This design was run with modified .lib files in place of the original ASAP7 PDK's. Gate delays, capacitances and power were changed (see the excerpt below), so these are not the results of the original ASAP7. The PDK's .lef, .gds and wire RC files are unchanged.

===== config.mk =====
export PLATFORM = asap7
export DESIGN_NAME = play_ctrl_flat
export DESIGN_NICKNAME = d
export VERILOG_FILES = /design/src/rtl/play_ctrl_if.sv /design/src/rtl/play_ctrl.sv /design/src/flat_wrapper.sv
export SDC_FILE = /design/constraint.sdc
export NUM_CORES = 1
export LEC_CHECK = 0
export BUFFER_PORTS_ARGS = -buffer_cell BUFx4_ASAP7_75t_R
export CORE_MARGIN = 0.5
export CORE_UTILIZATION = 45
export CORNER = WC
export CTS_CLUSTER_DIAMETER = 50
export CTS_CLUSTER_SIZE = 14
export DETAILED_ROUTE_END_ITERATION = 8
export PLACE_DENSITY = 0.61
export SLEW_MARGIN = 5
export SYNTH_ARGS = -nofsm -noshare
export SYNTH_HDL_FRONTEND = slang
export SYNTH_SLANG_ARGS = --single-unit
export TNS_END_PERCENT = 50
export WC_NLDM_LIB_FILES = /design/modified/asap7sc7p5t_AO_RVT_SS_nldm_211120.lib /design/modified/asap7sc7p5t_INVBUF_RVT_SS_nldm_220122.lib /design/modified/asap7sc7p5t_OA_RVT_SS_nldm_211120.lib /design/modified/asap7sc7p5t_SIMPLE_RVT_SS_nldm_211120.lib /design/modified/asap7sc7p5t_SEQ_RVT_SS_nldm_220123.lib

===== constraint.sdc =====
# times in ps, capacitances in fF
create_clock -name CLK_50M -period 940 [get_ports CLK_50M]
set_input_delay 47 -clock CLK_50M [delete_from_list [all_inputs] [get_ports CLK_50M]]
set_output_delay 47 -clock CLK_50M [all_outputs]
set_load 1 [all_outputs]

===== src/rtl/play_ctrl_if.sv =====
// Playback controller bundle: raw buttons in, tone-driver controls and beat position out.
// Latency: none, wires only.
// Backpressure: none; buttons are free-running levels and all outputs are registered status.
interface play_ctrl_if;
   logic       btn_start;
   logic       btn_pause;
   logic       on_off;
   logic       pau_flag;
   logic       beat_tick;
   logic [7:0] beat_idx;
   logic       song_done;
   logic [1:0] state;

   modport master (
      input  btn_start, btn_pause,
      output on_off, pau_flag, beat_tick, beat_idx, song_done, state
   );

   modport slave (
      output btn_start, btn_pause,
      input  on_off, pau_flag, beat_tick, beat_idx, song_done, state
   );
endinterface


===== src/rtl/play_ctrl.sv =====
// Playback controller: debounced start/stop and pause/resume buttons drive a 4-state song FSM with beat divider.
// Latency: raw press to state change is DEBOUNCE_CYC+4 edges; all outputs registered.
// Backpressure: none; a press is a one-cycle pulse that is acted on immediately, held buttons give one pulse.
module play_ctrl #(
   parameter int unsigned DEBOUNCE_CYC = 500000,
   parameter int unsigned BEAT_DIV     = 10000000,
   parameter int unsigned SONG_LEN     = 140,
   parameter int unsigned REPEAT       = 0
) (
   input logic          CLK_50M,
   input logic          rst,
   play_ctrl_if.master  bus
);

   localparam int unsigned CNT_W = $clog2(DEBOUNCE_CYC + 1);
   localparam int unsigned DIV_W = $clog2(BEAT_DIV);
   localparam logic [CNT_W-1:0] CNT_LAST = CNT_W'(DEBOUNCE_CYC - 1);
   localparam logic [DIV_W-1:0] DIV_LAST = DIV_W'(BEAT_DIV - 1);
   localparam logic [7:0]       IDX_LAST = 8'(SONG_LEN - 1);

   typedef enum logic [1:0] {
      S_IDLE  = 2'b00,
      S_PLAY  = 2'b01,
      S_PAUSE = 2'b10,
      S_DONE  = 2'b11
   } state_t;

   // bit 0 = start/stop button, bit 1 = pause/resume button
   logic [1:0]       raw;
   logic [1:0]       sync1;
   logic [1:0]       sync2;
   logic [1:0]       db_lvl;
   logic [1:0]       db_dly;
   logic [1:0]       press;
   logic [CNT_W-1:0] db_cnt [2];
   logic             start_p;
   logic             pause_p;

   state_t           state_q, state_nx;
   logic [DIV_W-1:0] div_q, div_nx;
   logic [7:0]       idx_q, idx_nx;
   logic             tick_q, tick_nx;
   logic             done_q, done_nx;
   logic             on_q;
   logic             pau_q;
   logic             wrap;

   assign raw     = {bus.btn_pause, bus.btn_start};
   assign start_p = press[0];
   assign pause_p = press[1];
   assign wrap    = (div_q == DIV_LAST);

   // Synchronise each button, accept a new level after DEBOUNCE_CYC differing cycles, pulse on its rising edge
   always_ff @(posedge CLK_50M) begin
      if (rst) begin
         sync1     <= '0;
         sync2     <= '0;
         db_lvl    <= '0;
         db_dly    <= '0;
         press     <= '0;
         db_cnt[0] <= '0;
         db_cnt[1] <= '0;
      end else begin
         sync1  <= raw;
         sync2  <= sync1;
         db_dly <= db_lvl;
         press  <= db_lvl & ~db_dly;
         for (int i = 0; i < 2; i++) begin
            if (sync2[i] == db_lvl[i]) begin
               db_cnt[i] <= '0;
            end else if (db_cnt[i] == CNT_LAST) begin
               db_cnt[i] <= '0;
               db_lvl[i] <= sync2[i];
            end else begin
               db_cnt[i] <= db_cnt[i] + 1'b1;
            end
         end
      end
   end

   // Next state, beat divider and beat index; start beats pause, start beats a beat wrap
   always_comb begin
      state_nx = state_q;
      div_nx   = div_q;
      idx_nx   = idx_q;
      tick_nx  = 1'b0;
      done_nx  = 1'b0;
      case (state_q)
         S_IDLE: begin
            div_nx = '0;
            idx_nx = '0;
            if (start_p) begin
               state_nx = S_PLAY;
               tick_nx  = 1'b1;
            end
         end
         S_PLAY: begin
            if (start_p) begin
               state_nx = S_IDLE;
               div_nx   = '0;
               idx_nx   = '0;
            end else begin
               if (wrap) begin
                  div_nx = '0;
                  if (idx_q < IDX_LAST) begin
                     idx_nx  = idx_q + 8'd1;
                     tick_nx = 1'b1;
                  end else if (REPEAT != 0) begin
                     idx_nx  = '0;
                     tick_nx = 1'b1;
                  end else begin
                     state_nx = S_DONE;
                     done_nx  = 1'b1;
                  end
               end else begin
                  div_nx = div_q + 1'b1;
               end
               // a pause landing on the final wrap loses to end of song
               if (pause_p && (state_nx != S_DONE)) state_nx = S_PAUSE;
            end
         end
         S_PAUSE: begin
            if (start_p) begin
               state_nx = S_IDLE;
               div_nx   = '0;
               idx_nx   = '0;
            end else if (pause_p) begin
               state_nx = S_PLAY;
            end
         end
         default: begin
            div_nx = '0;
            if (start_p) begin
               state_nx = S_PLAY;
               idx_nx   = '0;
               tick_nx  = 1'b1;
            end
         end
      endcase
   end

   // State and output registers; on_off/pau_flag follow the next state so they move with it
   always_ff @(posedge CLK_50M) begin
      if (rst) begin
         state_q <= S_IDLE;
         div_q   <= '0;
         idx_q   <= '0;
         tick_q  <= 1'b0;
         done_q  <= 1'b0;
         on_q    <= 1'b0;
         pau_q   <= 1'b0;
      end else begin
         state_q <= state_nx;
         div_q   <= div_nx;
         idx_q   <= idx_nx;
         tick_q  <= tick_nx;
         done_q  <= done_nx;
         on_q    <= (state_nx == S_PLAY) || (state_nx == S_PAUSE);
         pau_q   <= (state_nx == S_PAUSE);
      end
   end

   assign bus.state     = state_q;
   assign bus.on_off    = on_q;
   assign bus.pau_flag  = pau_q;
   assign bus.beat_tick = tick_q;
   assign bus.song_done = done_q;
   assign bus.beat_idx  = idx_q;

endmodule

===== src/flat_wrapper.sv =====
// flat-port wrapper written by rule: the top's interface ports become plain ports
module play_ctrl_flat 
#(
   parameter int unsigned DEBOUNCE_CYC = 500000,
   parameter int unsigned BEAT_DIV     = 10000000,
   parameter int unsigned SONG_LEN     = 140,
   parameter int unsigned REPEAT       = 0
)
  (CLK_50M, rst, bus_btn_start, bus_btn_pause, bus_on_off, bus_pau_flag, bus_beat_tick, bus_beat_idx, bus_song_done, bus_state);
  play_ctrl_if bus_i ();
  input logic CLK_50M;
  input logic rst;
  input wire logic [$bits(bus_i.btn_start)-1:0] bus_btn_start;
  input wire logic [$bits(bus_i.btn_pause)-1:0] bus_btn_pause;
  output wire logic [$bits(bus_i.on_off)-1:0] bus_on_off;
  output wire logic [$bits(bus_i.pau_flag)-1:0] bus_pau_flag;
  output wire logic [$bits(bus_i.beat_tick)-1:0] bus_beat_tick;
  output wire logic [$bits(bus_i.beat_idx)-1:0] bus_beat_idx;
  output wire logic [$bits(bus_i.song_done)-1:0] bus_song_done;
  output wire logic [$bits(bus_i.state)-1:0] bus_state;
  assign bus_i.btn_start = bus_btn_start;
  assign bus_i.btn_pause = bus_btn_pause;
  assign bus_on_off = bus_i.on_off;
  assign bus_pau_flag = bus_i.pau_flag;
  assign bus_beat_tick = bus_i.beat_tick;
  assign bus_beat_idx = bus_i.beat_idx;
  assign bus_song_done = bus_i.song_done;
  assign bus_state = bus_i.state;
  play_ctrl #(.DEBOUNCE_CYC(DEBOUNCE_CYC), .BEAT_DIV(BEAT_DIV), .SONG_LEN(SONG_LEN), .REPEAT(REPEAT)) u_core (.CLK_50M(CLK_50M), .rst(rst), .bus(bus_i));
endmodule

===== asap7_excerpts/config.mk =====
# Excerpt of asap7/config.mk
# The design's config.mk overrides what is set with ?=.
export DONT_USE_CELLS          = *x1p*_ASAP7* *xp*_ASAP7*
export DONT_USE_CELLS          += SDF* ICG*
export IO_PLACER_H             ?= M4
export IO_PLACER_V             ?= M5
export PLACE_DENSITY ?= 0.60
export MIN_ROUTING_LAYER       ?= M2
export MIN_CLK_ROUTING_LAYER   ?= M4
export MAX_ROUTING_LAYER       ?= M7

===== asap7_excerpts/tech.lef =====
# Excerpt of asap7/lef/asap7_tech_1x_201209.lef
LAYER M1
  TYPE ROUTING ;
  DIRECTION VERTICAL ;
  PITCH 0.036 ;
  WIDTH 0.018 ;
END M1
LAYER M2
  TYPE ROUTING ;
  DIRECTION HORIZONTAL ;
  WIDTH 0.018 ;
  PITCH 0.045 0.036 ;
END M2
LAYER M3
  TYPE ROUTING ;
  DIRECTION VERTICAL ;
  PITCH 0.036 ;
  WIDTH 0.018 ;
END M3
LAYER M4
  TYPE ROUTING ;
  DIRECTION HORIZONTAL ;
  PITCH 0.048 ;
  WIDTH 0.024 ;
END M4
LAYER M5
  TYPE ROUTING ;
  DIRECTION VERTICAL ;
  PITCH 0.048 ;
  WIDTH 0.024 ;
END M5
LAYER M6
  TYPE ROUTING ;
  DIRECTION HORIZONTAL ;
  PITCH 0.064 ;
  WIDTH 0.032 ;
END M6
LAYER M7
  TYPE ROUTING ;
  DIRECTION VERTICAL ;
  PITCH 0.064 ;
  WIDTH 0.032 ;
  TYPE ROUTING ;
  DIRECTION VERTICAL ;
END M7
# Excerpt of asap7/lef/asap7sc7p5t_28_R_1x_220121a.lef
SITE asap7sc7p5t
  CLASS CORE ;
  SIZE 0.054 BY 0.270 ;
END asap7sc7p5t

===== asap7_excerpts/setRC.tcl =====
# Excerpt of asap7/setRC.tcl
# Resistance in kohm and capacitance in fF, per um of wire. Final timing uses extracted values instead.
set_layer_rc -layer M2 -resistance 4.62311E-02 -capacitance 1.84542E-01
set_layer_rc -layer M3 -resistance 3.63251E-02 -capacitance 1.53955E-01
set_layer_rc -layer M4 -resistance 2.03083E-02 -capacitance 1.89434E-01
set_layer_rc -layer M5 -resistance 1.93005E-02 -capacitance 1.71593E-01
set_layer_rc -layer M6 -resistance 1.18619E-02 -capacitance 1.76146E-01
set_layer_rc -layer M7 -resistance 1.25311E-02 -capacitance 1.47030E-01
set_wire_rc -signal -resistance 3.23151E-02 -capacitance 1.73323E-01
set_wire_rc -clock -resistance 5.13971E-02 -capacitance 1.44549E-01

===== asap7_excerpts/modified/cells.lib =====
/* modified .lib (not the original values) */
/* Excerpt of the modified library that the flow read. Cells: for some kinds of gate, the type with
   the most instances after synthesis of run 1. It also covers part of the worst setup path after
   layout of run 1. Some of that path's arcs have their delay table, with only the index points near
   the path's slews and loads. Where several tables fit an arc's edges, the slowest sets its delay;
   tables that set no delay on this path are left out. The other tables are samples, cut to their
   first index points. All files have the units and conditions of the first. Everything else is left
   out. */
/* /design/modified/asap7sc7p5t_AO_RVT_SS_nldm_211120.lib (modified) */
library (asap7sc7p5t_AO_RVT_SS_nldm_211120) {
  delay_model : table_lookup;
  capacitive_load_unit (1,ff);
  leakage_power_unit : "1pW";
  time_unit : "1ps";
  voltage_unit : "1V";
  nom_voltage : 0.63;
  lu_table_template (delay_template_7x7_x1) {
    variable_1 : input_net_transition;
    variable_2 : total_output_net_capacitance;
  }
  cell (AO21x1_ASAP7_75t_R) {
    area : 0.08748;
    leakage_power () {
      value : 2505.04;
    }
    pin (Y) {
      direction : output;
      function : "(A1 * A2) + (B)";
      timing () {
        related_pin : "A1";
        timing_sense : positive_unate;
        timing_type : combinational;
        cell_rise (delay_template_7x7_x1) {
          index_1 ("5, 10, 20");
          index_2 ("0.72, 1.44");
          values ( \
            "44.4, 53.848", \
            "46.6721, 56.1257", \
            "51.0666, 60.4585" \
          );
        }
      }
    }
    pin (A1) {
      direction : input;
      capacitance : 0.540231;
      rise_capacitance : 0.540231;
      fall_capacitance : 0.532413;
    }
    pin (A2) {
      direction : input;
      capacitance : 0.554665;
      rise_capacitance : 0.554415;
      fall_capacitance : 0.554665;
    }
    pin (B) {
      direction : input;
      capacitance : 0.555598;
      rise_capacitance : 0.551608;
      fall_capacitance : 0.555598;
    }
  }
}
/* /design/modified/asap7sc7p5t_INVBUF_RVT_SS_nldm_220122.lib (modified) */
library (asap7sc7p5t_INVBUF_RVT_SS_nldm_211120) {
  lu_table_template (delay_template_7x7_x1) {
    variable_1 : input_net_transition;
    variable_2 : total_output_net_capacitance;
  }
  cell (BUFx2_ASAP7_75t_R) {
    area : 0.0729;
    leakage_power () {
      value : 2809.99;
    }
    pin (Y) {
      direction : output;
      function : "A";
      timing () {
        related_pin : "A";
        timing_sense : positive_unate;
        timing_type : combinational;
        cell_rise (delay_template_7x7_x1) {
          index_1 ("5, 10, 20");
          index_2 ("1.44, 2.88");
          values ( \
            "29.5326, 35.9428", \
            "31.8281, 38.267", \
            "36.1754, 42.5562" \
          );
        }
      }
    }
    pin (A) {
      direction : input;
      capacitance : 0.430525;
      rise_capacitance : 0.430525;
      fall_capacitance : 0.430419;
    }
  }
  cell (INVx1_ASAP7_75t_R) {
    area : 0.04374;
    leakage_power () {
      value : 1074.88;
    }
    pin (Y) {
      direction : output;
      function : "!A";
      timing () {
        related_pin : "A";
        timing_sense : negative_unate;
        timing_type : combinational;
        cell_rise (delay_template_7x7_x1) {
          index_1 ("5, 10");
          index_2 ("0.72, 1.44");
          values ( \
            "16.9906, 25.0058", \
            "20.0164, 28.0869" \
          );
        }
      }
    }
    pin (A) {
      direction : input;
      capacitance : 0.561403;
      rise_capacitance : 0.561403;
      fall_capacitance : 0.560769;
    }
  }
}
/* /design/modified/asap7sc7p5t_OA_RVT_SS_nldm_211120.lib (modified) */
library (asap7sc7p5t_OA_RVT_SS_nldm_211120) {
  lu_table_template (delay_template_7x7_x1) {
    variable_1 : input_net_transition;
    variable_2 : total_output_net_capacitance;
  }
  cell (OAI21x1_ASAP7_75t_R) {
    area : 0.11664;
    leakage_power () {
      value : 4983.04;
    }
    pin (Y) {
      direction : output;
      function : "(!A1 * !A2) + (!B)";
      timing () {
        related_pin : "A1";
        timing_sense : negative_unate;
        timing_type : combinational;
        cell_rise (delay_template_7x7_x1) {
          index_1 ("5, 10, 20");
          index_2 ("0.72, 1.44");
          values ( \
            "30.0731, 39.3787", \
            "32.8806, 42.142", \
            "38.9013, 48.1861" \
          );
        }
      }
    }
    pin (A1) {
      direction : input;
      capacitance : 1.10022;
      rise_capacitance : 1.10022;
      fall_capacitance : 1.08977;
    }
    pin (A2) {
      direction : input;
      capacitance : 0.935573;
      rise_capacitance : 0.935573;
      fall_capacitance : 0.933574;
    }
    pin (B) {
      direction : input;
      capacitance : 1.24929;
      rise_capacitance : 1.2483;
      fall_capacitance : 1.24929;
    }
  }
}
/* /design/modified/asap7sc7p5t_SIMPLE_RVT_SS_nldm_211120.lib (modified) */
library (asap7sc7p5t_SIMPLE_RVT_SS_nldm_211120) {
  lu_table_template (delay_template_7x7_x1) {
    variable_1 : input_net_transition;
    variable_2 : total_output_net_capacitance;
  }
  power_lut_template (power_template_7x7_x1) {
    variable_1 : input_transition_time;
    variable_2 : total_output_net_capacitance;
  }
  cell (AND2x2_ASAP7_75t_R) {
    area : 0.08748;
    pin (Y) {
      direction : output;
      function : "(A * B)";
      timing () {
        related_pin : "B";
        timing_sense : positive_unate;
        timing_type : combinational;
        cell_rise (delay_template_7x7_x1) {
          index_1 ("10, 20, 40");
          index_2 ("1.44, 2.88, 5.76");
          values ( \
            "39.4241, 46.9813, 60.255", \
            "43.707, 51.2434, 64.5635", \
            "52.0755, 59.5812, 72.872" \
          );
        }
      }
    }
    pin (A) {
      direction : input;
      capacitance : 0.380372;
      rise_capacitance : 0.380372;
      fall_capacitance : 0.371581;
    }
    pin (B) {
      direction : input;
      capacitance : 0.41683;
      rise_capacitance : 0.416405;
      fall_capacitance : 0.41683;
    }
  }
  cell (AND3x1_ASAP7_75t_R) {
    area : 0.08748;
    leakage_power () {
      value : 2925.13;
    }
    pin (Y) {
      direction : output;
      function : "(A * B * C)";
      internal_power () {
        related_pin : "C";
        rise_power (power_template_7x7_x1) {
          index_1 ("5, 10, 20");
          index_2 ("0.72, 1.44");
          values ( \
            "0.143772, 0.149115", \
            "0.140341, 0.145565", \
            "0.135562, 0.140455" \
          );
        }
      }
    }
    pin (A) {
      direction : input;
      capacitance : 0.466368;
      rise_capacitance : 0.464989;
      fall_capacitance : 0.466368;
    }
    pin (B) {
      direction : input;
      capacitance : 0.434463;
      rise_capacitance : 0.434463;
      fall_capacitance : 0.426686;
    }
    pin (C) {
      direction : input;
      capacitance : 0.433792;
      rise_capacitance : 0.433792;
      fall_capacitance : 0.424512;
    }
  }
  cell (NAND2x1_ASAP7_75t_R) {
    area : 0.08748;
    leakage_power () {
      value : 1356.47;
    }
    pin (Y) {
      direction : output;
      function : "(!A) + (!B)";
      timing () {
        related_pin : "A";
        timing_sense : negative_unate;
        timing_type : combinational;
        cell_rise (delay_template_7x7_x1) {
          index_1 ("5, 10, 20");
          index_2 ("0.72, 1.44");
          values ( \
            "17.0587, 22.4678", \
            "18.9325, 24.388", \
            "22.9641, 28.3865" \
          );
        }
      }
      internal_power () {
        related_pin : "B";
        rise_power (power_template_7x7_x1) {
          index_1 ("5, 10, 20");
          index_2 ("0.72, 1.44");
          values ( \
            "0.260121, 0.268257", \
            "0.249438, 0.259626", \
            "0.241142, 0.246637" \
          );
        }
      }
    }
    pin (A) {
      direction : input;
      capacitance : 1.04514;
      rise_capacitance : 1.04514;
      fall_capacitance : 1.00843;
    }
    pin (B) {
      direction : input;
      capacitance : 1.04462;
      rise_capacitance : 1.04452;
      fall_capacitance : 1.04462;
    }
  }
  cell (NOR2x1_ASAP7_75t_R) {
    area : 0.08748;
    leakage_power () {
      value : 2339.88;
    }
    pin (Y) {
      direction : output;
      function : "(!A * !B)";
      timing () {
        related_pin : "A";
        timing_sense : negative_unate;
        timing_type : combinational;
        cell_rise (delay_template_7x7_x1) {
          index_1 ("5, 10, 20");
          index_2 ("0.72, 1.44");
          values ( \
            "26.9133, 35.888", \
            "30.0632, 39.1045", \
            "35.5162, 44.6251" \
          );
        }
      }
    }
    pin (A) {
      direction : input;
      capacitance : 0.930803;
      rise_capacitance : 0.903961;
      fall_capacitance : 0.930803;
    }
    pin (B) {
      direction : input;
      capacitance : 0.946097;
      rise_capacitance : 0.946097;
      fall_capacitance : 0.944392;
    }
  }
  cell (OR3x1_ASAP7_75t_R) {
    area : 0.08748;
    leakage_power () {
      value : 3497.06;
    }
    pin (Y) {
      direction : output;
      function : "(A) + (B) + (C)";
    }
    pin (A) {
      direction : input;
      capacitance : 0.58213;
      rise_capacitance : 0.58213;
      fall_capacitance : 0.581345;
    }
    pin (B) {
      direction : input;
      capacitance : 0.541557;
      rise_capacitance : 0.534568;
      fall_capacitance : 0.541557;
    }
    pin (C) {
      direction : input;
      capacitance : 0.542109;
      rise_capacitance : 0.532639;
      fall_capacitance : 0.542109;
    }
  }
  cell (OR4x1_ASAP7_75t_R) {
    area : 0.10206;
    pin (Y) {
      direction : output;
      function : "(A) + (B) + (C) + (D)";
      timing () {
        related_pin : "D";
        timing_sense : positive_unate;
        timing_type : combinational;
        cell_fall (delay_template_7x7_x1) {
          index_1 ("80, 160");
          index_2 ("0.72, 1.44, 2.88, 5.76, 11.52");
          values ( \
            "107.347, 117.404, 133.299, 159.7, 206.224", \
            "118.101, 128.668, 145.274, 172.482, 219.842" \
          );
        }
      }
    }
    pin (A) {
      direction : input;
      capacitance : 0.587227;
      rise_capacitance : 0.587227;
      fall_capacitance : 0.58424;
    }
    pin (B) {
      direction : input;
      capacitance : 0.540473;
      rise_capacitance : 0.53369;
      fall_capacitance : 0.540473;
    }
    pin (C) {
      direction : input;
      capacitance : 0.536204;
      rise_capacitance : 0.527824;
      fall_capacitance : 0.536204;
    }
    pin (D) {
      direction : input;
      capacitance : 0.556443;
      rise_capacitance : 0.546208;
      fall_capacitance : 0.556443;
    }
  }
  cell (OR5x1_ASAP7_75t_R) {
    area : 0.11664;
    pin (Y) {
      direction : output;
      function : "(A) + (B) + (C) + (D) + (E)";
      timing () {
        related_pin : "A";
        timing_sense : positive_unate;
        timing_type : combinational;
        cell_fall (delay_template_7x7_x1) {
          index_1 ("40, 80");
          index_2 ("2.88, 5.76");
          values ( \
            "130.718, 159.055", \
            "146.05, 174.49" \
          );
        }
      }
      timing () {
        related_pin : "D";
        timing_sense : positive_unate;
        timing_type : combinational;
        cell_fall (delay_template_7x7_x1) {
          index_1 ("80, 160");
          index_2 ("2.88, 5.76");
          values ( \
            "156.712, 185.061", \
            "169.811, 198.891" \
          );
        }
      }
    }
    pin (A) {
      direction : input;
      capacitance : 0.512041;
      rise_capacitance : 0.512041;
      fall_capacitance : 0.509835;
    }
    pin (B) {
      direction : input;
      capacitance : 0.460823;
      rise_capacitance : 0.454213;
      fall_capacitance : 0.460823;
    }
    pin (C) {
      direction : input;
      capacitance : 0.459186;
      rise_capacitance : 0.450581;
      fall_capacitance : 0.459186;
    }
    pin (D) {
      direction : input;
      capacitance : 0.460542;
      rise_capacitance : 0.450407;
      fall_capacitance : 0.460542;
    }
    pin (E) {
      direction : input;
      capacitance : 0.49997;
      rise_capacitance : 0.488786;
      fall_capacitance : 0.49997;
    }
  }
  cell (XOR2x2_ASAP7_75t_R) {
    area : 0.16038;
    leakage_power () {
      value : 6681.81;
    }
    pin (Y) {
      direction : output;
      function : "(A * !B) + (!A * B)";
      timing () {
        related_pin : "B";
        timing_sense : negative_unate;
        timing_type : combinational;
        when : "A";
        cell_rise (delay_template_7x7_x1) {
          index_1 ("40, 80");
          index_2 ("1.44, 2.88");
          values ( \
            "92.8966, 102.145", \
            "108.249, 117.474" \
          );
        }
      }
    }
    pin (A) {
      direction : input;
      capacitance : 0.643914;
      rise_capacitance : 0.595465;
      fall_capacitance : 0.643914;
    }
    pin (B) {
      direction : input;
      capacitance : 0.684879;
      rise_capacitance : 0.684879;
      fall_capacitance : 0.678796;
    }
  }
}
/* /design/modified/asap7sc7p5t_SEQ_RVT_SS_nldm_220123.lib (modified) */
library (asap7sc7p5t_SEQ_RVT_SS_nldm_220123) {
  lu_table_template (delay_template_7x7) {
    variable_1 : input_net_transition;
    variable_2 : total_output_net_capacitance;
  }
  power_lut_template (passive_power_template_7x1) {
    variable_1 : input_transition_time;
  }
  cell (DFFHQNx1_ASAP7_75t_R) {
    area : 0.2916;
    leakage_power () {
      value : 5446.46;
    }
    pin (QN) {
      direction : output;
      function : "IQN";
      timing () {
        related_pin : "CLK";
        timing_sense : non_unate;
        timing_type : rising_edge;
        cell_fall (delay_template_7x7) {
          index_1 ("20, 40, 80");
          index_2 ("2.88, 5.76");
          values ( \
            "106.294, 127.442", \
            "113.876, 135.028", \
            "125.67, 146.82" \
          );
        }
      }
    }
    pin (CLK) {
      direction : input;
      capacitance : 0.406441;
      rise_capacitance : 0.406376;
      fall_capacitance : 0.406441;
      internal_power () {
        when : "(!D * !QN)";
        fall_power (passive_power_template_7x1) {
          index_1 ("5, 10, 20");
          values ( \
            "0.500945, 0.498611, 0.494063" \
          );
        }
      }
    }
    pin (D) {
      direction : input;
      capacitance : 0.477501;
      rise_capacitance : 0.477501;
      fall_capacitance : 0.471978;
    }
    ff (IQN,IQNN) {
      clocked_on : "CLK";
      next_state : "!D";
    }
  }
}

The following results are with the modified .lib, not the original.
== After elaboration in Yosys (flattened, before gate mapping) ==
Memories as Yosys holds them, arrays and structs flattened.
Cells that the tools add are included.

* Bits in registers: 48
* RAM bits: 38
* Bits of input ports: 4
* Output and inout port bits: 14
* Memories kept: 1

* Add/subtract/negate cells: 4
* Magnitude comparators: 1
* Eq/ne operators: 13
* Muxes and demuxes: 55
* Bitwise gates (word level): 12
* Reduce and logical (&&, ||, !) cells: 8

{| class="wikitable"
|+ Memory list
! name !! words !! width !! read ports !! clocked after Yosys merged registers in !! wr ports !! line !! source
|-
| u_core.db_cnt || 2 || 19 || 2 || 0 || 2 || play_ctrl.sv:35 || <nowiki>logic [CNT_W-1:0] db_cnt [2];</nowiki>
|}

{| class="wikitable"
|+ Operator list
! cell !! number
|-
| 19-bit two-way mux || 6
|-
| 24-bit two-way mux || 3
|-
| 24-bit one-hot mux with 2 select lines || 1
|-
| 19-bit by 1-bit adder with 19-bit output, second input constant || 2
|-
| 19-bit equality test, second input constant || 2
|-
| 8-bit two-way mux || 4
|-
| 1-bit two-way mux || 29
|-
| 24-bit by 1-bit adder with 24-bit output, second input constant || 1
|-
| 24-bit equality test, second input constant || 1
|-
| 2-bit two-way mux || 9
|-
| 8-bit one-hot mux with 2 select lines || 1
|-
| 8-bit by 1-bit adder with 8-bit output, second input constant || 1
|-
| 8-bit < comparator, second input constant || 1
|-
| 3-bit by 1-bit != test with 1-bit output, second input constant || 2
|-
| 1-bit bitwise OR || 6
|-
| 2-bit by 1-bit equality test with 1-bit output, second input constant || 2
|-
| 2-bit equality test, second input constant || 2
|-
| 1-bit inverter || 4
|-
| 2-bit one-hot mux with 2 select lines || 1
|-
| 2-bit AND reduction || 2
|-
| 4-bit OR reduction || 1
|-
| 3-bit AND reduction || 1
|-
| 3-bit nonzero test || 1
|-
| 2-bit bitwise AND || 1
|-
| 8 further kinds || 9
|}

== Depth between registers and ports, before layout ==
Gate-level depths: netlist of run 1.

* Word-level depth: 12
* Gate-level depth with buffers: 10
* Depth with buffers taken out: 6

== Worst setup path after synthesis of run 1 ==
No wires, ideal clock.

* Kind: flip-flop to flip-flop
* From: memory u_core.db_cnt[0][0] (netlist name)
* To: memory u_core.db_cnt[0][18] (netlist name)
* Library setup time: 32.4 ps
* Arrival time: 782.0 ps
* Required time: 907.6 ps
* Path slack: 125.6 ps
* Cell stages (with the launch flop): 7
* Clock period less this slack: 814.4 ps
* Cells stage by stage: DFFHQNx1 > OR5x1 > OR5x1 > OR4x1 > OR4x1 > XOR2x2 > AND2x2

{| class="wikitable"
|+ RTL lines
! element !! line
|-
| from (decl) || play_ctrl.sv:35
|}

== Use of the excerpt's cells after synthesis of run 1 ==
{| class="wikitable"
|+ Cells by type
! cell type !! number !! area (um^2)
|-
| DFFHQNx1 || 86 || 25.078
|-
| AND3x1 || 56 || 4.899
|-
| NAND2x1 || 43 || 3.762
|-
| INVx1 || 40 || 1.750
|-
| OR3x1 || 30 || 2.624
|-
| AO21x1 || 26 || 2.274
|-
| OR4x1 || 17 || 1.735
|-
| AND2x2 || 17 || 1.487
|-
| OAI21x1 || 15 || 1.750
|-
| BUFx2 || 15 || 1.094
|-
| NOR2x1 || 12 || 1.050
|-
| XOR2x2 || 10 || 1.604
|-
| OR5x1 || 9 || 1.050
|-
| other types (13) || 64 || 7.100
|-
| total || 440 || 57.256
|}

== Worst setup path after layout of run 1, arc by arc ==
Loads are pin plus wire capacitance. Wire resistance can move a delay away from a plain table lookup.

* Kind: flip-flop to flip-flop
* Launch clock arrival: 113.8 ps

{| class="wikitable"
|+ Arcs
! cell type !! pins !! transitions !! wire delay to the input (ps) !! input slew (ps) !! load (fF) !! arc delay (ps) !! arrival at the output (ps)
|-
| DFFHQNx1 || CLK->QN || rise->fall || 0.0 || 45.4 || 3.62 || 120.8 || 234.6
|-
| OR5x1 || A->Y || fall->fall || 0.2 || 70.1 || 4.16 || 154.6 || 389.3
|-
| OR5x1 || D->Y || fall->fall || 0.7 || 100.9 || 3.40 || 165.2 || 555.2
|-
| OR4x1 || D->Y || fall->fall || 0.4 || 88.0 || 3.54 || 140.3 || 695.9
|-
| OR4x1 || D->Y || fall->fall || 0.4 || 83.1 || 1.24 || 115.0 || 811.4
|-
| XOR2x2 || B->Y || fall->rise || 0.1 || 45.0 || 0.46 || 88.5 || 900.0
|-
| AND2x2 || B->Y || rise->rise || 0.0 || 20.7 || 0.56 || 39.4 || 939.4
|}

* Arrival time: 939.4 ps
* Required time: 1030.5 ps
* Path slack: 91.1 ps

The following results are with the modified .lib, not the original.
==> flow_metrics.py, run 1 <==
metrics = {
    "power": {
        "power.share.sequential": 0.622,
        "total_power_uw": 152,
        "cellInternalPower_uw": 122,
        "switching_share": 0.186,
        "vdd.ir_drop.worst_uv": 1430,
        "p_clk_frac": 0.356,
        "power_per_cell_area_mw_per_mm2": 2440,
        "p_leak_nw": 1520,
        "pwr-share-comb": 0.022,
        "sw_pwr_uw": 28.3,
    },
    "logic_synthesis": {
        "netlist_instances": 440,
        "synth_fp_nets": 444,
        "avg_cell_area_syn_um2": 0.130,
        "yosysWarningCount": 1,
        "async_reset_ff_frac": 0,
        "synth_cell_types": 26,
        "mappedNetlistArea_um2": 57.3,
        "ys_seq_elements": 86,
        "synth_top_flop_cell": "DFFHQNx1",
        "ys_seq_area_frac": 0.438,
    },
    "grt": {
        "wire_length_of_the_first_global_routing_pass_mm": 1.52,
        "maximum_number_of_pins_on_one_net_before_global_route_repair": 15,
        "track_usage": 0.0768,
        "grt_remaining_overflow": 0,
        "first_global_vias": 3570,
    },
    "floorplan": {
        "std_cell_rows": 41,
        "initial_cell_density_of_the_core": 0.460,
        "core_region_area_um2": 124,
        "floorplan.die.width_um": 12.3,
        "die_y_um": 12.3,
        "die_area_um2": 151,
        "io_pins": 18,
    },
    "clock_tree": {
        "cts_inserted_buffers": 9,
        "tritoncts": "done",
        "h-tree-depth": 3,
        "clk_pin_slew_worst_paths_ps": 47,
        "clock-root-buffer": "BUFx4",
        "clk_latency_ps": 115,
        "clock-sinks": 86,
        "max-clock-path-buffers": 2,
    },
    "flow_run": {
        "timing.max_cap.violations": 0,
    },
    "placement": {
        "dpl_worst_slack_ps": 98.2,
        "place.port_buffers": 17,
        "place.detailed.hpwl_um": 615,
        "place.gp.congestion": 0.517,
    },
    "routing": {
        "drtAntennaViolNets": 0,
        "wire_per_inst_um": 1.58,
        "detailedRoute.firstPassIterationCount": 3,
        "drc": 0,
        "vias_per_std_cell": 6.79,
        "vias": 3705,
        "drt-total-wl_um": 864,
        "initialDrtViolationCount": 58,
    },
    "min_path": {
        "min-delay-path-class": "primary input to register",
        "min_from": "bus_btn_start",
    },
    "timing": {
        "setup_tns_after_final_layout_ps": 0,
        "fin_crit_sh": 0.903,
        "timing_hold_violations_final": 0,
        "fin_skew_ps": 7.49,
        "final_worst_setup_slack_ps": 91.1,
        "timing.fmax_mhz": 1180,
        "period_minus_slack_ps": 849,
        "setup_viol_count_final": 0,
        "drv_slew": 0,
        "grt_setup_unrepaired": "no",
        "max_slew_margin": 0.307,
        "worstMarginPinSlew_ps": 222,
    },
    "outcome": {
        "run_status": "completed",
    },
    "final_layout": {
        "n_antenna_cell": 0,
        "final_util": 0.501,
        "area_growth_pct": 8.84,
        "mostFrequentLayoutCells": "DFFHQNx1 (86), AND3x1 (56), NAND2x1 (43)",
        "fraction_of_layout_cells_with_a_size_suffix_above_1": 0.216,
        "layout.cells.most_common": "DFFHQNx1",
        "finish.net_count": 464,
    },
    "critical_path": {
        "cp_slowest_cell": "OR5x1",
        "worstSetupEndpointType": "register",
        "worst_r2r_startpoint": "u_core.db_cnt[0][0]$_SDFF_PN0_",
        "critPathKind": "register to register",
        "worstSetupStartpointType": "register",
        "critPathArrivalTime_ps": 939,
        "worst_path_largest_cell_delay_ps": 165,
        "worst_ep_required_time_ps": 1031,
        "critical_path.startpoint": "u_core.db_cnt[0][0]$_SDFF_PN0_",
        "worst-path-max-fanout": 6,
        "cp_cell_sequence": "OR5x1 > OR5x1 > OR4x1 > OR4x1 > XOR2x2 > AND2x2",
    },
}
[path summary, 6_finish.rpt]
| check | end | slack, ps | cells past startpoint |
|---|---|---|---|
| setup / recovery | u_core.db_cnt[0][18]$_SDFF_PN0_ | 91 | 6 |
| setup reg to reg | u_core.db_cnt[0][18]$_SDFF_PN0_ | 91 | 6 |
| hold / removal | u_core.sync1[0]$_SDFF_PP0_ | 14 | 3 |
| hold reg to reg | u_core.press[1]$_SDFF_PP0_ | 95 | 1 |
[per-stage QoR]
step / hold slack [ps] / cells / instance area [µm²]
after floorplan: 63.4 / 440 / 57.3
after global placement: 99.4 / 528 / 60.6
after detailed placement: 99.8 / 528 / 60.6
after CTS: 10.7 / 546 / 62.3
after global routing: 4.25 / 546 / 62.3
final: 14.2 / 546 / 62.3
[power by group through the flow]
stage / sequential, mW / combinational (mW) / clock [mW]
after floorplan: 0.0988 / 0.00253 / 0
after global placement: 0.0988 / 0.00307 / 0
after detailed placement: 0.0988 / 0.00309 / 0
after CTS: 0.0946 / 0.00333 / 0.0554
after global routing: 0.0946 / 0.00340 / 0.0583
final: 0.0946 / 0.00329 / 0.0542
[routing by layer]
layer	wire, µm	GRT usage
M6	0	0
M4	35	0.0154
M2	390	0.186
M3	412	0.145
M5	26	0.0330
M7	0	0
[flip-flops by register name, summed over array words and instances, names as in the netlist]
name and flops:
u_core.bus.on_off 1, u_core.sync1 2, u_core.bus.pau_flag 1, u_core.db_lvl 2, u_core.bus.state 2, u_core.db_cnt 38, u_core.db_dly 2, u_core.bus.beat_idx 8
u_core.bus.song_done 1, u_core.bus.beat_tick 1, u_core.sync2 2, u_core.div_q 24, u_core.press 2
[synth_stat cells, types with 9 or more instances]
cell type,instances,share of area
AND3x1,56,0.086
OR3x1,30,0.046
OAI21x1,15,0.031
AND2x2,17,0.026
OR2x2,17,0.026
NAND2x1,43,0.066
AND4x1,12,0.021
XOR2x2,10,0.028
OR5x1,9,0.018
NOR2x1,12,0.018
INVx1,40,0.031
DFFHQNx1,86,0.44
AO21x1,26,0.040
OR4x1,17,0.030
BUFx2,15,0.019
[critical path, delay by kind of cell (launching register included)]
| kind | cells | cell delay, ps |
|---|---|---|
| xor gates and xnor gates | 1 | 88 |
| DFF | 1 | 121 |
| and+or+nand+nor | 5 | 615 |
[area by class of cell]
cell class                 instances  area, µm²
fill                             666       62.0
multi-input combinational        296       29.1
sequential                        86       25.1
timing repair buffer              27       2.57
tap                               82       2.39
inverter                          40       1.75
clock buffer                      10       1.04
clock inverter                     5      0.423
[logic make-up (layout without fill, tap and decap cells)]
kind of cell	Yosys count	after routing	synth area share
flops	86	86	0.438
compound gates	59	59	0.108
buf+inv	58	82	0.0542
simple gates	225	225	0.366
xor+xnor	12	12	0.0336
[repair_timing]
| item | CTS | global route |
|---|---|---|
| setup buffers | 0 | 0 |
| gates resized for setup | 0 | 0 |
| hold buffers | 3 | 0 |
| hold endpoints to repair | 5 | 0 |
| endpoints found under the setup margin | 0 | 0 |
(Power assumes the default switching activity.)
==> run 2: changes to the inputs <==
clock period = 830 ps   (was 940 ps; I/O delays follow)
The following results are with the modified .lib, not the original.
==> flow_metrics.py, run 2 (synthesized netlist as in run 1, its figures left out) <==
metrics = {
    "final_layout": {
        "n_fill_cell": 651,
        "area_growth_pct": 11.4,
        "fraction_of_layout_cells_with_a_size_suffix_above_1": 0.245,
        "n_antenna_cell": 0,
        "finish.net_count": 481,
        "mostFrequentLayoutCells": "DFFHQNx1 (86), AND3x1 (56), NAND2x1 (43)",
        "number_of_flip_flops_under_the_largest_register_name": 38,
        "final-instance-count-excl-fill": 564,
        "largest_register": "u_core.db_cnt",
        "layout.cells.most_common": "DFFHQNx1",
    },
    "critical_path": {
        "critPathKind": "register to register",
        "timing.reg2reg.setup_slack_ps": 52,
        "worst_ep_required_time_ps": 918,
        "critPathArrivalTime_ps": 866,
        "rr_worst_depth": 7,
        "worstSetupEndpointType": "register",
        "critical_path.startpoint": "u_core.div_q[6]$_SDFFE_PP0P_",
        "worstSetupStartpointType": "register",
        "worst-path-max-fanout": 7,
        "r2r-end": "u_core.div_q[18]$_SDFFE_PP0P_",
        "worst_r2r_startpoint": "u_core.div_q[6]$_SDFFE_PP0P_",
        "crit_path_end": "u_core.div_q[18]$_SDFFE_PP0P_",
    },
    "clock_tree": {
        "cts_hold_buffers": 3,
        "tritoncts": "done",
        "clk_latency_ps": 114,
        "clk_pin_slew_worst_paths_ps": 45,
        "h-tree-depth": 3,
        "number_of_setup_buffers_added_after_cts": 0,
        "postCtsResizedCells": 0,
        "clock-root-buffer": "BUFx4",
        "max-clock-path-buffers": 2,
        "cts_inserted_buffers": 9,
        "clock-sinks": 86,
    },
    "min_path": {
        "hold_path_depth": 3,
        "min-delay-path-class": "primary input to register",
    },
    "grt": {
        "wire_length_of_the_first_global_routing_pass_mm": 1.51,
        "grt_remaining_overflow": 0,
        "first_global_vias": 3577,
        "maximum_number_of_pins_on_one_net_before_global_route_repair": 16,
        "track_usage": 0.0769,
    },
    "floorplan": {
        "core_region_area_um2": 124,
        "floorplan.die.width_um": 12.3,
        "io_pins": 18,
        "die_area_um2": 151,
        "initial_cell_density_of_the_core": 0.460,
        "die_y_um": 12.3,
        "std_cell_rows": 41,
    },
    "timing": {
        "period_minus_slack_ps": 778,
        "timing_hold_violations_final": 0,
        "drv_slew": 0,
        "max_slew_margin": 0.355,
        "setup_tns_after_final_layout_ps": 0,
        "setup_viol_count_final": 0,
        "worstMarginPinSlew_ps": 206,
        "fin_crit_sh": 0.937,
        "fin_skew_ps": 7.32,
        "grt_setup_unrepaired": "no",
        "timing.fmax_mhz": 1290,
    },
    "outcome": {
        "run_status": "completed",
    },
    "placement": {
        "place.port_buffers": 17,
        "place.detailed.hpwl_um": 644,
        "place.gp.congestion": 0.522,
        "placedCellCount": 544,
    },
    "routing": {
        "vias": 3804,
        "drc": 0,
        "vias_per_std_cell": 6.74,
        "drtAntennaViolNets": 0,
        "detailedRoute.firstPassIterationCount": 3,
        "initialDrtViolationCount": 98,
        "detailroute.wirelength.m3_um": 415,
        "routed-wl-m4_um": 37,
        "routedLengthm2_um": 412,
        "drt-total-wl_um": 895,
        "wire_per_inst_um": 1.59,
    },
    "power": {
        "power.share.sequential": 0.625,
        "power_per_cell_area_mw_per_mm2": 2680,
        "cellInternalPower_uw": 137,
        "sw_pwr_uw": 32.2,
        "switching_share": 0.188,
        "p_clk_frac": 0.352,
        "pwr-share-comb": 0.022,
        "vdd.ir_drop.worst_uv": 1520,
        "p_leak_nw": 1580,
    },
    "flow_run": {
        "timing.max_cap.violations": 0,
    },
}
[run 2: changes by cell type in the layout (fill, tap and decap cells not counted), sizes merged]
cell  change
INV       +1
BUF      +17
[run 2: cell type report]
cell class              count  area [µm²]  share of cell area
well taps                  82        2.39              0.0375
flip-flops and latches     86        25.1               0.393
repair buffers             44        4.04              0.0633
clock inverters             6       0.452             0.00709
clock buffers              10       0.991              0.0155
inverters                  40        1.75              0.0274
multi-input cells         296        29.1               0.456
[run 2: how the worst min path moves through the flow]
stage | from | end | slack (ps)
floorplan | bus_btn_start | u_core.sync1[0]$_SDFF_PP0_ | 58
global placement | u_core.sync1[0]$_SDFF_PP0_ | u_core.sync2[0]$_SDFF_PP0_ | 99
detailed placement | u_core.sync1[0]$_SDFF_PP0_ | u_core.sync2[0]$_SDFF_PP0_ | 98
CTS | bus_btn_start | u_core.sync1[0]$_SDFF_PP0_ | 7
global route | bus_btn_pause | u_core.sync1[1]$_SDFF_PP0_ | 0.4
finish | bus_btn_pause | u_core.sync1[1]$_SDFF_PP0_ | 13
[run 2: power groups by stage]
stage	Sequential [mW]	Combinational [mW]	Clock, mW
after CTS	0.107	0.00378	0.0614
after global placement	0.112	0.00348	0
after detailed placement	0.112	0.00351	0
after floorplan	0.112	0.00272	0
after global routing	0.107	0.00398	0.0649
final	0.107	0.00384	0.0603
[run 2: through the flow]
stage               utilization  area [µm²]  total power, mW  hold WS (ps)  setup WS, ps
floorplan                     -        57.3            0.115          57.9          15.6
global placement          0.499        62.0            0.115          98.9          65.0
detailed placement        0.499        62.0            0.115          97.7          59.2
CTS                       0.512        63.7            0.172          6.65          53.6
global route              0.513        63.8            0.176         0.382          33.0
finish                    0.513        63.8            0.171          13.2          51.9
[run 2: per-layer routing]
| metal | track usage | share of wire | vias up |
|---|---|---|---|
| M1 | - | - | 1605 |
| M2 | 0.183 | 0.46 | 2062 |
| M3 | 0.144 | 0.46 | 109 |
| M4 | 0.0178 | 0.041 | 28 |
| M5 | 0.0350 | 0.032 | 0 |
| M6 | 0 | 0 | 0 |
| M7 | 0 | 0 | - |
[run 2: worst max-delay path: stages, from the launching register on]
cell      delay [ps]
DFFHQNx1         114
OR5x1            133
OR5x1            130
OR3x1             94
BUFx3             58
OR4x1            109
NAND2x1           27
OA211x2           86
==> run 3: changes to the inputs <==
ABC_AREA = 1   (was unset)
CELL_PAD_IN_SITES_DETAIL_PLACEMENT = 0   (was unset)
CELL_PAD_IN_SITES_GLOBAL_PLACEMENT = 1   (was unset)
PLACE_DENSITY = 0.74   (was 0.61)
The following results are with the modified .lib, not the original.
==> flow_metrics.py, run 3 <==
metrics = {
    "routing": {
        "drt-total-wl_um": 964,
        "vias": 4076,
        "detailedRoute.firstPassIterationCount": 4,
        "wire_per_inst_um": 1.49,
        "drtAntennaViolNets": 0,
        "initialDrtViolationCount": 69,
        "vias_per_std_cell": 6.32,
        "drc": 0,
    },
    "final_layout": {
        "number_of_flip_flops_under_the_largest_register_name": 38,
        "mostFrequentLayoutCells": "NAND2x1 (87), DFFHQNx1 (86), INVx1 (77), AND3x1 (77), AND2x2 (30)",
        "area_growth_pct": 7.66,
        "final-instance-count-excl-fill": 645,
        "layout.cells.most_common": "NAND2x1",
        "sequential_cell_area_um2": 25.1,
        "finish.net_count": 558,
        "final_util": 0.496,
        "n_antenna_cell": 0,
        "fraction_of_layout_cells_with_a_size_suffix_above_1": 0.208,
        "multi_input_comb_area_um2": 35.6,
        "largest_register": "u_core.db_cnt",
        "n_fill_cell": 751,
    },
    "clock_tree": {
        "clk_pin_slew_worst_paths_ps": 44,
        "tritoncts": "done",
        "postCtsResizedCells": 0,
        "clk_latency_ps": 114,
        "clock-sinks": 86,
        "clock-root-buffer": "BUFx4",
        "number_of_setup_buffers_added_after_cts": 0,
        "max-clock-path-buffers": 2,
        "cts_inserted_buffers": 9,
        "h-tree-depth": 3,
        "cts_hold_buffers": 2,
    },
    "grt": {
        "maximum_number_of_pins_on_one_net_before_global_route_repair": 20,
        "grt_remaining_overflow": 0,
        "first_global_vias": 3817,
        "track_usage": 0.0751,
        "wire_length_of_the_first_global_routing_pass_mm": 1.64,
    },
    "flow_run": {
        "timing.max_cap.violations": 0,
    },
    "logic_synthesis": {
        "async_reset_ff_frac": 0,
        "avg_cell_area_syn_um2": 0.123,
        "netlist_instances": 533,
        "synth.top_cells.by_area": "DFFHQNx1 (38%), NAND2x1 (12%), AND3x1 (10%), INVx1 (5.1%), NAND3x1 (4.6%)",
        "share_of_yosys_cell_area_claimed_by_the_top_area_cell_type": 0.382,
        "synth_top_flop_cell": "DFFHQNx1",
        "ys_seq_area_frac": 0.382,
        "yosysWarningCount": 1,
        "synth.largest_area_cell": "DFFHQNx1",
        "synthMostInstantiatedCell": "NAND2x1",
        "mappedNetlistArea_um2": 65.7,
        "synth_fp_nets": 537,
        "ys_seq_elements": 86,
        "synth_cell_types": 30,
        "synth_common_cells": "NAND2x1 (87), DFFHQNx1 (86), AND3x1 (77), INVx1 (77), AND2x2 (30)",
    },
    "timing": {
        "drv_slew": 0,
        "post_route_hold_slack_ps": 5.05,
        "grt_setup_unrepaired": "no",
        "timing_hold_violations_final": 0,
        "max_slew_margin": 0.356,
        "fin_crit_sh": 0.794,
        "final_worst_setup_slack_ps": 171,
        "timing.fmax_mhz": 1520,
        "fin_skew_ps": 7.43,
        "worstMarginPinSlew_ps": 206,
        "setup_viol_count_final": 0,
        "setup_tns_after_final_layout_ps": 0,
        "period_minus_slack_ps": 659,
    },
    "critical_path": {
        "worst_path_largest_cell_delay_ps": 114,
        "worst_ep_required_time_ps": 919,
        "cp_cell_sequence": "NOR2x1 > NAND3x2 > NOR2x1 > AND3x2 > NAND2x2 > INVx2 > NAND2x1 > OR2x2 > AND3x2",
        "cp_slowest_cell": "DFFHQNx1",
        "critPathKind": "register to register",
        "critPathArrivalTime_ps": 748,
        "worst-path-max-fanout": 4,
        "worstSetupStartpointType": "register",
        "worstSetupEndpointType": "register",
    },
    "placement": {
        "place.port_buffers": 17,
        "dpl_worst_slack_ps": 174,
        "place.detailed.hpwl_um": 702,
        "placedCellCount": 629,
        "place.gp.congestion": 0.514,
    },
    "power": {
        "p_leak_nw": 1590,
        "power.share.sequential": 0.617,
        "pwr-share-comb": 0.023,
        "power_per_cell_area_mw_per_mm2": 2450,
        "cellInternalPower_uw": 142,
        "p_clk_frac": 0.360,
        "switching_share": 0.173,
        "sw_pwr_uw": 30.1,
        "vdd.ir_drop.worst_uv": 805,
    },
    "floorplan": {
        "std_cell_rows": 44,
        "io_pins": 18,
        "initial_cell_density_of_the_core": 0.461,
        "core_region_area_um2": 142,
        "floorplan.die.width_um": 13.1,
        "die_y_um": 13.1,
        "die_area_um2": 171,
    },
    "min_path": {
        "min-delay-path-class": "primary input to register",
    },
    "outcome": {
        "run_status": "completed",
    },
}
## run 3: changes by cell type after synthesis, moves of 13 or more
cell     previous run  this run
AND2x2             17        30
AND3x1             56        77
AO21x1             26        12
INVx1              40        77
NAND2x1            43        87
NAND3x1             1        19
NOR2x1             12        29
OR3x1              30         7
OR4x1              17         1
## run 3: final timing paths
check	startpoint	endpoint	slack, ps	depth (start not counted)
setup / recovery	u_core.div_q[4]$_SDFFE_PP0P_	u_core.div_q[23]$_SDFFE_PP0P_	171	9
hold / removal	rst	u_core.bus.beat_idx[6]$_SDFFE_PP0P_	5	2
setup reg to reg	u_core.div_q[4]$_SDFFE_PP0P_	u_core.div_q[23]$_SDFFE_PP0P_	171	9
hold reg to reg	u_core.db_dly[0]$_SDFF_PP0_	u_core.press[0]$_SDFF_PP0_	94	1
## run 3: metrics by stage
stage          total power, mW  cell area [µm²]
2_1_floorplan            0.115             65.7
3_3_place_gp             0.116             69.2
3_5_place_dp             0.116             69.2
4_1_cts                  0.175             70.7
6_report                 0.174             70.7
5_1_grt                  0.178             70.7
## run 3: power groups by stage
stage	Combinational [mW]	Clock, mW	Sequential, mW
6_report	0.00391	0.0625	0.107
5_1_grt	0.00406	0.0672	0.107
4_1_cts	0.00396	0.0642	0.107
3_5_place_dp	0.00378	0	0.112
3_3_place_gp	0.00377	0	0.112
2_1_floorplan	0.00315	0	0.112
## run 3: cells by family after synthesis
family / after synthesis / share of synthesized area
compound gates: 41 / 0.0673
xor+xnor: 10 / 0.0244
buf+inv: 98 / 0.0757
flops: 86 / 0.382
simple gates: 298 / 0.451
## run 3: final cells by class
type / count / area share
clock inverters: 1 / 0.00103
inverters: 86 / 0.0555
well taps: 88 / 0.0363
flip-flops and latches: 86 / 0.355
clock buffers: 13 / 0.0184
repair buffers: 22 / 0.0303
multi-input cells: 349 / 0.504
## run 3: critical path, delay by kind of cell, from the launching register on
kind / cells / cell delay (ps)
buffers and inverters: 1 / 28
DFF: 1 / 114
and+or+nand+nor: 8 / 493
## run 3: routing by layer
metal | vias up | global-route usage | part of all wire | wire length (µm)
M6 | 0 | 0 | 0 | 0
M7 | - | 0 | 0 | 0
M3 | 118 | 0.138 | 0.45 | 434
M1 | 1750 | - | - | -
M2 | 2189 | 0.182 | 0.47 | 456
M4 | 19 | 0.0298 | 0.056 | 54
M5 | 0 | 0.0184 | 0.019 | 18
